### config.mk
export PLATFORM = asap7
export DESIGN_NAME = multicycle_ctrl
export DESIGN_NICKNAME = d
export VERILOG_FILES = /design/src/rtl/cpu_pkg.sv /design/src/rtl/instr_class_decode.sv /design/src/rtl/multicycle_ctrl.sv
export SDC_FILE = /design/constraint.sdc
export NUM_CORES = 1
export LEC_CHECK = 0
export ABC_AREA = 1
export BUFFER_PORTS_ARGS = -buffer_cell BUFx4_ASAP7_75t_R
export CAP_MARGIN = 15
export CELL_PAD_IN_SITES_DETAIL_PLACEMENT = 1
export CELL_PAD_IN_SITES_GLOBAL_PLACEMENT = 2
export CORE_ASPECT_RATIO = 1.25
export CORE_MARGIN = 2
export CORE_UTILIZATION = 35
export CORNER = TC
export CTS_CLUSTER_DIAMETER = 10
export CTS_CLUSTER_SIZE = 24
export DETAILED_ROUTE_END_ITERATION = 10
export GPL_TIMING_DRIVEN = 0
export PLACE_DENSITY_LB_ADDON = 0.1
export SLEW_MARGIN = 5
export SYNTH_ARGS = -nofsm -noshare
export SYNTH_HDL_FRONTEND = slang
export SYNTH_SLANG_ARGS = --single-unit
### constraint.sdc
# times in ps, capacitances in fF
create_clock -name clk -period 410 [get_ports clk]
set_clock_uncertainty 15 [all_clocks]
set_input_delay 61.5 -clock clk [delete_from_list [all_inputs] [get_ports clk]]
set_output_delay 61.5 -clock clk [all_outputs]
set_load 3 [all_outputs]
### src/rtl/cpu_pkg.sv
// Shared definitions for the single-cycle and multicycle control units:
// FSM states, instruction classes, opcodes, ALU operation and trap encodings.
package cpu_pkg;

    typedef enum logic [2:0] {
        ST_IDLE   = 3'd0,
        ST_FETCH  = 3'd1,
        ST_DECODE = 3'd2,
        ST_EXEC   = 3'd3,
        ST_MEM    = 3'd4,
        ST_WB     = 3'd5,
        ST_TRAP   = 3'd6,
        ST_BAD    = 3'd7
    } state_t;

    typedef enum logic [2:0] {
        CLS_NONE   = 3'd0,
        CLS_R      = 3'd1,
        CLS_LOAD   = 3'd2,
        CLS_STORE  = 3'd3,
        CLS_BRANCH = 3'd4
    } iclass_t;

    localparam logic [6:0] OP_RTYPE  = 7'b0110011;
    localparam logic [6:0] OP_LOAD   = 7'b0000011;
    localparam logic [6:0] OP_STORE  = 7'b0100011;
    localparam logic [6:0] OP_BRANCH = 7'b1100011;

    localparam logic [1:0] ALU_ADD   = 2'b00;
    localparam logic [1:0] ALU_SUB   = 2'b01;
    localparam logic [1:0] ALU_FUNCT = 2'b10;

    localparam logic [1:0] CAUSE_NONE    = 2'b00;
    localparam logic [1:0] CAUSE_ILLEGAL = 2'b01;
    localparam logic [1:0] CAUSE_TIMEOUT = 2'b10;

    function automatic logic is_mem_class(input iclass_t c);
        return (c == CLS_LOAD) || (c == CLS_STORE);
    endfunction

endpackage

### src/rtl/instr_class_decode.sv
// Combinational opcode classifier: maps a 7-bit opcode onto an instruction
// class and flags anything outside the supported set as illegal.
module instr_class_decode
    import cpu_pkg::*;
(
    input  logic [6:0] opcode,
    output iclass_t    iclass,
    output logic       legal
);

    always_comb begin
        iclass = CLS_NONE;
        legal  = 1'b0;
        case (opcode)
            OP_RTYPE: begin
                iclass = CLS_R;
                legal  = 1'b1;
            end
            OP_LOAD: begin
                iclass = CLS_LOAD;
                legal  = 1'b1;
            end
            OP_STORE: begin
                iclass = CLS_STORE;
                legal  = 1'b1;
            end
            OP_BRANCH: begin
                iclass = CLS_BRANCH;
                legal  = 1'b1;
            end
            default: begin
                iclass = CLS_NONE;
                legal  = 1'b0;
            end
        endcase
    end

endmodule

### src/rtl/multicycle_ctrl.sv
// Multicycle CPU control FSM: sequences fetch/decode/execute/memory/writeback,
// counts retired instructions and traps on illegal opcodes or memory timeouts.
module multicycle_ctrl
    import cpu_pkg::*;
#(
    parameter int MEM_TIMEOUT = 16
) (
    input  logic        clk,
    input  logic        rst_n,
    input  logic        run,
    input  logic [6:0]  opcode,
    input  logic        mem_ready,
    input  logic        alu_zero,
    output logic        pc_write,
    output logic        ir_write,
    output logic        mem_req,
    output logic        mem_we,
    output logic        iord,
    output logic        reg_write,
    output logic        mem_to_reg,
    output logic        alu_src,
    output logic [1:0]  alu_op,
    output logic [2:0]  state,
    output logic        instr_done,
    output logic [15:0] retired,
    output logic        trap,
    output logic [1:0]  trap_cause
);

    localparam int WAIT_W = $clog2(MEM_TIMEOUT + 1);
    localparam logic [WAIT_W-1:0] LAST_WAIT = WAIT_W'(MEM_TIMEOUT - 1);

    state_t            state_q;
    state_t            state_d;
    iclass_t           class_q;
    iclass_t           dec_class;
    logic              dec_legal;
    logic [WAIT_W-1:0] wait_cnt;
    logic [15:0]       retired_q;
    logic              trap_q;
    logic [1:0]        cause_q;
    logic              retire;
    logic              cause_load;
    logic [1:0]        cause_d;
    logic              timed_out;
    state_t            boundary;

    instr_class_decode u_decode (
        .opcode (opcode),
        .iclass (dec_class),
        .legal  (dec_legal)
    );

    assign timed_out = !mem_ready && (wait_cnt == LAST_WAIT);
    assign boundary  = run ? ST_FETCH : ST_IDLE;

    // Next-state and control decode; only the fetch strobes, branch pc_write
    // and memory-completion retire look at live inputs.
    always_comb begin
        state_d    = state_q;
        retire     = 1'b0;
        cause_load = 1'b0;
        cause_d    = CAUSE_NONE;
        pc_write   = 1'b0;
        ir_write   = 1'b0;
        mem_req    = 1'b0;
        mem_we     = 1'b0;
        iord       = 1'b0;
        reg_write  = 1'b0;
        mem_to_reg = 1'b0;
        alu_src    = 1'b0;
        alu_op     = ALU_ADD;
        case (state_q)
            ST_IDLE: begin
                if (run) state_d = ST_FETCH;
            end
            ST_FETCH: begin
                mem_req = 1'b1;
                if (mem_ready) begin
                    ir_write = 1'b1;
                    pc_write = 1'b1;
                    state_d  = ST_DECODE;
                end else if (timed_out) begin
                    state_d    = ST_TRAP;
                    cause_load = 1'b1;
                    cause_d    = CAUSE_TIMEOUT;
                end
            end
            ST_DECODE: begin
                if (dec_legal) begin
                    state_d = ST_EXEC;
                end else begin
                    state_d    = ST_TRAP;
                    cause_load = 1'b1;
                    cause_d    = CAUSE_ILLEGAL;
                end
            end
            ST_EXEC: begin
                if (class_q == CLS_R) begin
                    alu_op  = ALU_FUNCT;
                    state_d = ST_WB;
                end else if (is_mem_class(class_q)) begin
                    alu_src = 1'b1;
                    state_d = ST_MEM;
                end else if (class_q == CLS_BRANCH) begin
                    alu_op   = ALU_SUB;
                    pc_write = alu_zero;
                    retire   = 1'b1;
                    state_d  = boundary;
                end else begin
                    state_d    = ST_TRAP;
                    cause_load = 1'b1;
                    cause_d    = CAUSE_ILLEGAL;
                end
            end
            ST_MEM: begin
                mem_req = 1'b1;
                iord    = 1'b1;
                mem_we  = (class_q == CLS_STORE);
                if (mem_ready) begin
                    if (class_q == CLS_STORE) begin
                        retire  = 1'b1;
                        state_d = boundary;
                    end else begin
                        state_d = ST_WB;
                    end
                end else if (timed_out) begin
                    state_d    = ST_TRAP;
                    cause_load = 1'b1;
                    cause_d    = CAUSE_TIMEOUT;
                end
            end
            ST_WB: begin
                reg_write  = 1'b1;
                mem_to_reg = (class_q == CLS_LOAD);
                retire     = 1'b1;
                state_d    = boundary;
            end
            default: begin
                state_d = ST_TRAP;
            end
        endcase
    end

    always_ff @(posedge clk or negedge rst_n) begin
        if (!rst_n) begin
            state_q <= ST_IDLE;
            class_q <= CLS_NONE;
        end else begin
            state_q <= state_d;
            if (state_q == ST_DECODE) class_q <= dec_class;
        end
    end

    // The wait counter restarts whenever a memory-access state is freshly entered.
    always_ff @(posedge clk or negedge rst_n) begin
        if (!rst_n) begin
            wait_cnt <= '0;
        end else if ((state_d != state_q) && (state_d == ST_FETCH || state_d == ST_MEM)) begin
            wait_cnt <= '0;
        end else if ((state_q == ST_FETCH || state_q == ST_MEM) && !mem_ready) begin
            wait_cnt <= wait_cnt + WAIT_W'(1);
        end
    end

    always_ff @(posedge clk or negedge rst_n) begin
        if (!rst_n) begin
            retired_q <= 16'd0;
            trap_q    <= 1'b0;
            cause_q   <= CAUSE_NONE;
        end else begin
            if (retire) retired_q <= retired_q + 16'd1;
            if (state_d == ST_TRAP) trap_q <= 1'b1;
            if (cause_load) cause_q <= cause_d;
        end
    end

    assign state      = state_q;
    assign instr_done = retire;
    assign retired    = retired_q;
    assign trap       = trap_q;
    assign trap_cause = cause_q;

endmodule

==> impl_metrics.tcl, run 1 <==
set metrics [dict create \
    synthAdderAreaFrac 0.004613 \
    drive_above_1_share 0.3263 \
    placedCellCount 349 \
    rows 36 \
    netlist_top_cells_area "DFFASRHQNx1 40%, NOR2x1 7.7%, XOR2x2 7.3%" \
    wl_um 569 \
    hpwl_um 463.2 \
    stdcell_area_um2 37.02 \
    layout_min_cycle_time_ps 364.5 \
    cts_tree "built" \
    ios 45 \
    fmax_ghz 2.743 \
    die-area_um2 169.8 \
    io_buffers 43 \
    synth_comb_area_leader "simple AND/OR/NAND/NOR gates" \
    final_min_period_over_clock_period 0.8891 \
    grt_max_degree 31 \
    postPlaceCellArea_um2 36.20 \
    internal-power_mw 0.2296 \
    async_reset_ff_frac 1.000 \
    route.antenna.remaining_nets 0 \
    maxSlewViolCount 0 \
    wire_per_inst_um 1.594 \
    grt_pass1_wl_um 924 \
    grt-ovfl-total 0 \
    multi_input_area_um2 13.73 \
    cts_hold_buf 0 \
    end_kind "output port" \
    clk_pin_slew_ps 30 \
    dr_total_vias 1857 \
    cts-root-buf "BUFx2" \
    pwr-share-clk 0.153 \
    yosys.area_share.simple 0.2875 \
    syn_area_um2 28.45 \
    gr-usage-all-layers 0.04186 \
    area_delta_synth_final_pct 30.14 \
    startpoint_type "flip-flop" \
    synthFlopType "DFFASRHQNx1" \
    hold_path.class "input pin to asynchronous set/reset pin" \
    total_power_mw 0.4151 \
    max_slew.worst_pin.slew_ps 75.56 \
    numCtsBuffers 5 \
    syn-instance-count 205 \
    fin_cells 357 \
    die_y_um 14.08 \
    switching_share 0.4468 \
    p_comb_frac 0.597 \
    finalSetupViolations 0 \
    max-slew-margin-rel 0.7639 \
    grt_pass1_vias 1881 \
    final_nets 296 \
    synth-seq-area-share 0.3998 \
    outcome "finished, final reports clean" \
    clk_latency_ps 50 \
    drtPass1Iterations 2 \
    critPathArrivalTime_ps 288 \
    synth_top_area_frac 0.3998 \
    die_w_um 12.06 \
    synthXorXnorAreaFrac 0.07893 \
    n_fill_cell 561 \
    synth.distinct_cells 33 \
    rsz0062_at_grt "no" \
    vdd_ir_drop_max_uv 2615 \
    yosys_warnings 1 \
    cts_resized 0 \
    start_util 0.3662 \
    cts.path.max_buffers 2 \
    utilization 0.4765 \
    seqPwrFrac 0.250 \
    p_leak_nw 30.76 \
    power_density_nw_per_um2 11210 \
    clkSinkCount 30 \
    critPathMaxFanout 4 \
    synth.avg_cell_area_um2 0.1388 \
    switchingPower_mw 0.1855 \
    routed_via_density 5.202 \
    gp_congestion 0.5585 \
    cts_setup_buffers 0 \
    required_ps 334 \
    core_um2 77.68 \
    antenna_cells 0 \
    hold_viol_final 0 \
    yosys_register_bits 30 \
    drv_cap 0 \
    dr.first_iter.drc_count 54 \
    seq_area_um2 11.37 \
    synth_top_area_cell "DFFASRHQNx1" \
    htree_levels 2 \
    synth_compound_area_frac 0.1117 \
    post-route-drc-count 0 \
    fin_setup_tns_ps 0 \
    critPathKind "flip-flop to output port" \
]
-- flip-flops by register name, summed over array words and instances (netlist names) --
name / count
class_q: 3
retired: 16
state: 3
trap: 1
trap_cause: 2
wait_cnt: 5
-- final timing paths --
kind	endpoint	start	slack, ps	depth (start not counted)
min	retired[15]$_DFFE_PN0P_	rst_n	3	1
max reg2reg	wait_cnt[1]$_DFFE_PN0P_	state[1]$_DFF_PN0_	82	11
max	instr_done	class_q[2]$_DFFE_PN0P_	45	6
min reg2reg	trap_cause[0]$_DFFE_PN0P_	trap_cause[0]$_DFFE_PN0P_	41	1
max in group asynchronous	class_q[2]$_DFFE_PN0P_	rst_n	350	1
min in group clk	class_q[2]$_DFFE_PN0P_	opcode[6]	25	2
-- critical path: stages, from the launching register on --
cell         delay (ps)
DFFASRHQNx1          73
INVx1                30
NAND3x1              27
OAI21x1              32
NOR2x1               26
INVx1                19
BUFx4                30
-- routing by layer --
layer	routed length, um	part of all wire	GRT usage
M2	230	0.40	0.08640
M4	45	0.079	0.02006
M3	267	0.47	0.08280
M5	25	0.044	0.01521
M6	0	0	0
M7	0	0	0
-- cell families (layout without fill, tap and decap cells) --
kind of cell	Yosys count	in the layout
AO/OA/AOI/OAI	30	30
XOR/XNOR	14	14
adder cells (fa/ha/maj)	1	1
buffers and inverters	50	101
flip-flops	30	30
other	1	30
AND/OR/NAND/NOR	79	79
-- synth_stat cells (all sizes together) (3+ instances only) --
cell,n
INV,44
OAI21,5
XOR2,13
OR3,3
NOR2,27
NOR3,3
BUF,6
AND2,5
DFFASRHQN,30
AND3,9
NAND3,7
AO21,10
NAND2,21
OA21,3
AOI21,10
-- area by class of cell --
| class | count | share of cell area |
|---|---|---|
| Inverter | 44 | 0.05829 |
| Clock buffer | 8 | 0.02206 |
| Sequential cell | 30 | 0.3072 |
| Multi-Input combinational cell | 124 | 0.3710 |
| Buffer | 6 | 0.03072 |
| Timing Repair Buffer | 43 | 0.1186 |
| Tie cell | 30 | 0.03545 |
| Tap cell | 72 | 0.05672 |
-- cell usage in the layout, fill, tap and decap left out --
cell type,instances
BUFx4,43
INVx1,40
DFFASRHQNx1,30
TIEHIx1,30
NOR2x1,25
NAND2x1,17
XOR2x2,13
AO21x1,10
AOI21x1,10
AND3x1,9
BUFx2,8
NAND3x1,6
AND2x2,5
OAI21x1,5
NAND2x2,4
OR3x1,3
OA21x2,3
NOR3x1,3
BUFx12f,2
INVx5,2
NOR2x2,2
INVx8,1
BUFx16f,1
NAND3x2,1
OR4x2,1
INVx2,1
OR4x1,1
BUFx6f,1
MAJx2,1
OR2x2,1
AND4x1,1
AO22x1,1
XNOR2x2,1
AO32x1,1
BUFx8,1
BUFx10,1
-- power by group through the flow --
stage               registers [mW]  clock network, mW  logic (mW)
floorplan                    0.105                  0       0.198
global placement             0.106                  0       0.251
detailed placement           0.106                  0       0.252
CTS                          0.104             0.0644       0.252
global route                 0.105             0.0672       0.261
finish                       0.104             0.0634       0.248
-- stage by stage --
stage	worst slack (ps)	hold WS, ps
2_1_floorplan	100.6	25.34
3_3_place_gp	83.70	42.01
3_5_place_dp	81.65	42.09
4_1_cts	40.05	2.100
5_1_grt	25.22	1.057
6_report	45.48	2.868
(Power assumes the default switching activity.)
==> inputs of run 2 (changes only) <==
--- a/config.mk
+++ b/config.mk
@@ -11,7 +11,6 @@
 export CELL_PAD_IN_SITES_DETAIL_PLACEMENT = 1
 export CELL_PAD_IN_SITES_GLOBAL_PLACEMENT = 2
 export CORE_ASPECT_RATIO = 1.25
-export CORE_MARGIN = 2
 export CORE_UTILIZATION = 35
 export CORNER = TC
 export CTS_CLUSTER_DIAMETER = 10
@@ -19,6 +18,7 @@
 export DETAILED_ROUTE_END_ITERATION = 10
 export GPL_TIMING_DRIVEN = 0
 export PLACE_DENSITY_LB_ADDON = 0.1
+export REMOVE_ABC_BUFFERS = 1
 export SLEW_MARGIN = 5
 export SYNTH_ARGS = -nofsm -noshare
 export SYNTH_HDL_FRONTEND = slang
==> constraint.sdc (replaced) <==
# times in ps, capacitances in fF
create_clock -name clk -period 360 [get_ports clk]
set_clock_uncertainty 15 [all_clocks]
set_input_delay 54 -clock clk [delete_from_list [all_inputs] [get_ports clk]]
set_output_delay 54 -clock clk [all_outputs]
set_load 3 [all_outputs]
==> run 2 against run 1 <==
  * Core utilization is 0.96 points lower
  * Worst hold slack improved by 6.3 ps
  * Routed wire length fell by 11%
  * Clock-buffer cell count is the same
  * Register-to-register slack worse by 58 ps
  * Via count increased by 1.1%
  * Power increased by 11%
  * Sequential share of layout area shrank 0.22 points
  * Critical path depth stayed put
  * Largest power group unchanged
==> impl_metrics.tcl, run 2 (synthesized netlist as in run 1, its figures left out) <==
set metrics [dict create \
    required_ps 291 \
    die_y_um 12.08 \
    final_common_cell "BUFx4" \
    core_um2 79.84 \
    die-area_um2 121.6 \
    final_nets 304 \
    post-route-drc-count 0 \
    power_density_nw_per_um2 12380 \
    layout_common_cells "44 x BUFx4, 40 x INVx1, 30 x DFFASRHQNx1, 30 x TIEHIx1, 25 x NOR2x1" \
    drv_cap 0 \
    numCtsBuffers 5 \
    rows 37 \
    hold_path.class "input pin to asynchronous set/reset pin" \
    start_util 0.3563 \
    maxSlewViolCount 0 \
    cts.path.max_buffers 2 \
    clk_pin_slew_ps 28 \
    vdd_ir_drop_max_uv 2307 \
    route.antenna.remaining_nets 0 \
    fmax_ghz 2.904 \
    grt_max_degree 31 \
    end_kind "output port" \
    multi_input_area_um2 13.73 \
    outcome "finished, final reports clean" \
    stdcell_area_um2 37.28 \
    postPlaceCellArea_um2 35.23 \
    wire_per_inst_um 1.387 \
    dr_wl_m4_um 30 \
    critPathArrivalTime_ps 275 \
    area_delta_synth_final_pct 31.06 \
    wl_m3_um 265 \
    antenna_cells 0 \
    pwr-share-clk 0.155 \
    htree_levels 2 \
    rr_worst_depth 10 \
    drive_above_1_share 0.3447 \
    wl_m2_um 181 \
    fin_setup_tns_ps 0 \
    gp_congestion 0.5497 \
    clk_latency_ps 50 \
    finalSetupViolations 0 \
    p_comb_frac 0.587 \
    final_min_period_over_clock_period 0.9566 \
    gr-usage-all-layers 0.05557 \
    rsz0062_at_grt "no" \
    seqPwrFrac 0.258 \
    switchingPower_mw 0.2090 \
    clkSinkCount 30 \
    cts-root-buf "BUFx2" \
    n_fill_cell 557 \
    wl_um 509 \
    internal-power_mw 0.2524 \
    worst_hold_slack_ps 9.190 \
    p_leak_nw 31.14 \
    grt-ovfl-total 0 \
    io_buffers 44 \
    cts_tree "built" \
    dr.first_iter.drc_count 38 \
    routed_via_density 5.117 \
    grt_pass1_wl_um 875 \
    largest_reg_flops 16 \
    hold_viol_final 0 \
    cts_resized 0 \
    critPathMaxFanout 5 \
    total_power_mw 0.4614 \
    critPathKind "flip-flop to output port" \
    r2r-start "state[1]$_DFF_PN0_" \
    ios 45 \
    startpoint_type "flip-flop" \
    layout_min_cycle_time_ps 344.4 \
    hpwl_um 413.2 \
    rrSetupSlack_ps 24 \
    max_slew.worst_pin.slew_ps 83.36 \
    grt_pass1_vias 1961 \
    switching_share 0.4530 \
    drtPass1Iterations 3 \
    die_w_um 10.06 \
    max-slew-margin-rel 0.7395 \
    seq_area_um2 11.37 \
    dr_total_vias 1878 \
    crit_start "state[2]$_DFF_PN0_" \
]
## run 2: worst max-delay path, cell delays in order, from the launching register on
cell and delay [ps]:
DFFASRHQNx1 84, INVx5 19, NAND3x2 27, NOR2x1 23, NOR2x1 22, INVx1 17, BUFx4 31
## run 2: routing by layer
layer | part of all wire | GRT usage | vias up
M1 | - | - | 768
M2 | 0.36 | 0.1082 | 1010
M3 | 0.52 | 0.1161 | 63
M4 | 0.059 | 0.02238 | 37
M5 | 0.063 | 0.02502 | 0
M6 | 0 | 0 | 0
M7 | 0 | 0 | -
## run 2: path summary, 6_finish.rpt
check                                       endpoint
setup / recovery                          instr_done
max in group asynchronous     retired[7]$_DFFE_PN0P_
min in group clk              class_q[2]$_DFFE_PN0P_
hold reg to reg            trap_cause[0]$_DFFE_PN0P_
setup reg to reg             retired[14]$_DFFE_PN0P_
hold / removal             trap_cause[1]$_DFFE_PN0P_
## run 2: metrics by stage
stage	setup WS (ps)	util	std cells
final	15.63	0.4669	367
after global routing	0.5829	0.4669	367
after CTS	6.617	0.4582	359
after detailed placement	-0.2788	0.4412	346
after global placement	2.790	0.4412	346
after floorplan	28.01	-	228
## run 2: what timing repair did
action | CTS | global route
pin swaps | 0 | 5
hold endpoints to repair | 29 | 0
hold buffers | 1 | 0
setup endpoints to repair | 1 | 1
setup buffers | 4 | 8
## run 2: final cells by class
cell class / instances / share of cell area
clock buffers: 8 / 0.02190
inverters: 44 / 0.05788
multi-input cells: 124 / 0.3684
flip-flops and latches: 30 / 0.3050
well taps: 74 / 0.05788
tie cells: 30 / 0.03520
repair buffers: 57 / 0.1537
## run 2: power by group through the flow
| stage | Combinational, mW | Clock, mW | Sequential (mW) |
|---|---|---|---|
| 3_5_place_dp | 0.237 | 0 | 0.135 |
| 2_1_floorplan | 0.178 | 0 | 0.132 |
| 5_1_grt | 0.286 | 0.0767 | 0.121 |
| 3_3_place_gp | 0.237 | 0 | 0.135 |
| 6_report | 0.271 | 0.0714 | 0.119 |
| 4_1_cts | 0.261 | 0.0731 | 0.119 |
==> inputs of run 3 (changes only) <==
--- a/config.mk
+++ b/config.mk
@@ -17,7 +17,7 @@
 export CTS_CLUSTER_SIZE = 24
 export DETAILED_ROUTE_END_ITERATION = 10
 export GPL_TIMING_DRIVEN = 0
-export PLACE_DENSITY_LB_ADDON = 0.1
+export PLACE_DENSITY = 0.79
 export REMOVE_ABC_BUFFERS = 1
 export SLEW_MARGIN = 5
 export SYNTH_ARGS = -nofsm -noshare
==> run 3 against run 2 <==
  * Global-route usage barely moved
  * Combinational power fell by 2%
  * Critical endpoint unchanged
  * Worst hold slack improved by 0.12 ps
  * Sequential share of layout area rose by 0.55 points
  * Largest power group unchanged
  * Clock power fell by 23%
  * Largest cell class unchanged
==> impl_metrics.tcl, run 3 (synthesized netlist as in run 1, its figures left out) <==
set metrics [dict create \
    grt_pass1_vias 1981 \
    io_buffers 44 \
    rrSetupSlack_ps 40 \
    grt_pass1_wl_um 879 \
    max_slew.worst_pin.slew_ps 75.41 \
    final_min_period_over_clock_period 0.9574 \
    core_um2 79.84 \
    placedCellCount 346 \
    clk_pin_slew_ps 30 \
    die_w_um 10.06 \
    critPathKind "flip-flop to output port" \
    maxSlewViolCount 0 \
    end_kind "output port" \
    total_power_mw 0.4359 \
    hold_viol_final 0 \
    vdd_ir_drop_max_uv 2116 \
    cpMaxStageDelayCell "DFFASRHQNx1" \
    stdcell_area_um2 36.63 \
    r2r-start "class_q[1]$_DFFE_PN0P_" \
    final_common_cell "BUFx4" \
    largest_reg_flops 16 \
    layout_min_cycle_time_ps 344.7 \
    dr_total_vias 1913 \
    wl_m2_um 175 \
    cts.path.max_buffers 2 \
    max-slew-margin-rel 0.7643 \
    fin_cells 362 \
    clk_latency_ps 51 \
    fmax_ghz 2.901 \
    power_density_nw_per_um2 11900 \
    final_nets 299 \
    cts_tree "built" \
    path_cells "BUFx6f > INVx5 > NAND3x1 > OAI21x1 > NOR2x1 > INVx1 > BUFx4" \
    numCtsBuffers 5 \
    outcome "finished, final reports clean" \
    route.antenna.remaining_nets 0 \
    startpoint_type "flip-flop" \
    start_util 0.3563 \
    dr_wl_m4_um 32 \
    hpwl_um 417.7 \
    area_delta_synth_final_pct 28.75 \
    post-route-drc-count 0 \
    rows 37 \
    postPlaceCellArea_um2 35.23 \
    r2r-end "retired[14]$_DFFE_PN0P_" \
    wire_per_inst_um 1.406 \
    grt-ovfl-total 0 \
    pre_cts_ws_ps 3.717 \
    gr-usage-all-layers 0.05600 \
    grt_max_degree 31 \
    crit_start "state[0]$_DFF_PN0_" \
    drv_cap 0 \
    clkSinkCount 30 \
    cts-root-buf "BUFx2" \
    rr_worst_depth 7 \
    critPathMaxFanout 6 \
    fin_setup_tns_ps 0 \
    drtPass1Iterations 3 \
    drive_above_1_share 0.3368 \
    endpoint "instr_done" \
    hold_path.class "input pin to asynchronous set/reset pin" \
    layout_common_cells "44 x BUFx4, 39 x INVx1, 30 x DFFASRHQNx1, 30 x TIEHIx1, 25 x NOR2x1" \
    required_ps 291 \
    p_leak_nw 29.99 \
    slowest_delay_ps 64 \
    critPathArrivalTime_ps 276 \
    routed_via_density 5.285 \
    die-area_um2 121.6 \
    wl_m3_um 275 \
    antenna_cells 0 \
    htree_levels 2 \
    rsz0062_at_grt "no" \
    wl_um 509 \
    gp_congestion 0.5437 \
    ios 45 \
    finalWorstSetupSlack_ps 15.32 \
    dr.first_iter.drc_count 32 \
    die_y_um 12.08 \
    finalSetupViolations 0 \
]
## run 3: critical path: cells and delay by family, from the launching register on
| family | cells | cell delay, ps |
|---|---|---|
| buffers and inverters | 4 | 88 |
| flip-flops | 1 | 64 |
| AND/OR/NAND/NOR | 2 | 44 |
| AO/OA/AOI/OAI | 1 | 26 |
## run 3: cell type report
type | instances | area, um2
inverter | 44 | 2.172
timing repair buffer | 52 | 5.293
clock buffer | 7 | 0.5103
clock inverter | 1 | 0.07290
sequential | 30 | 11.37
fill | 550 | 43.22
multi-input combinational | 124 | 13.73
tie | 30 | 1.312
tap | 74 | 2.158
## run 3: power breakdown
part,internal (mW),switching [mW]
combinational,0.107,0.158
clock,0.0207,0.0346
sequential,0.100,0.0155
## run 3: worst min-delay path by stage
stage	slack (ps)	start	end	depth (start not counted)
6_report	9	rst_n	wait_cnt[3]$_DFFE_PN0P_	2
5_1_grt	9	rst_n	wait_cnt[3]$_DFFE_PN0P_	2
2_1_floorplan	18	rst_n	class_q[0]$_DFFE_PN0P_	0
3_5_place_dp	42	trap_cause[0]$_DFFE_PN0P_	trap_cause[0]$_DFFE_PN0P_	1
3_3_place_gp	42	trap_cause[0]$_DFFE_PN0P_	trap_cause[0]$_DFFE_PN0P_	1
4_1_cts	10	rst_n	wait_cnt[3]$_DFFE_PN0P_	2
## run 3: routing by layer
metal	track usage	share of wire
M7	0	0
M6	0	0
M5	0.02197	0.049
M4	0.02306	0.063
M3	0.1233	0.54
M2	0.1037	0.34
## run 3: repair_timing
item / in CTS / in global routing
gates resized for setup: 0 / 1
endpoints found under the setup margin: 1 / 1
hold buffers: 1 / 0
setup buffers: 5 / 2
hold endpoints to repair: 30 / 0
## run 3: through the flow
step	util	hold WS (ps)
3_3_place_gp	0.4412	41.57
2_1_floorplan	-	17.84
4_1_cts	0.4564	10.31
5_1_grt	0.4587	8.776
3_5_place_dp	0.4412	42.06
6_report	0.4587	9.311
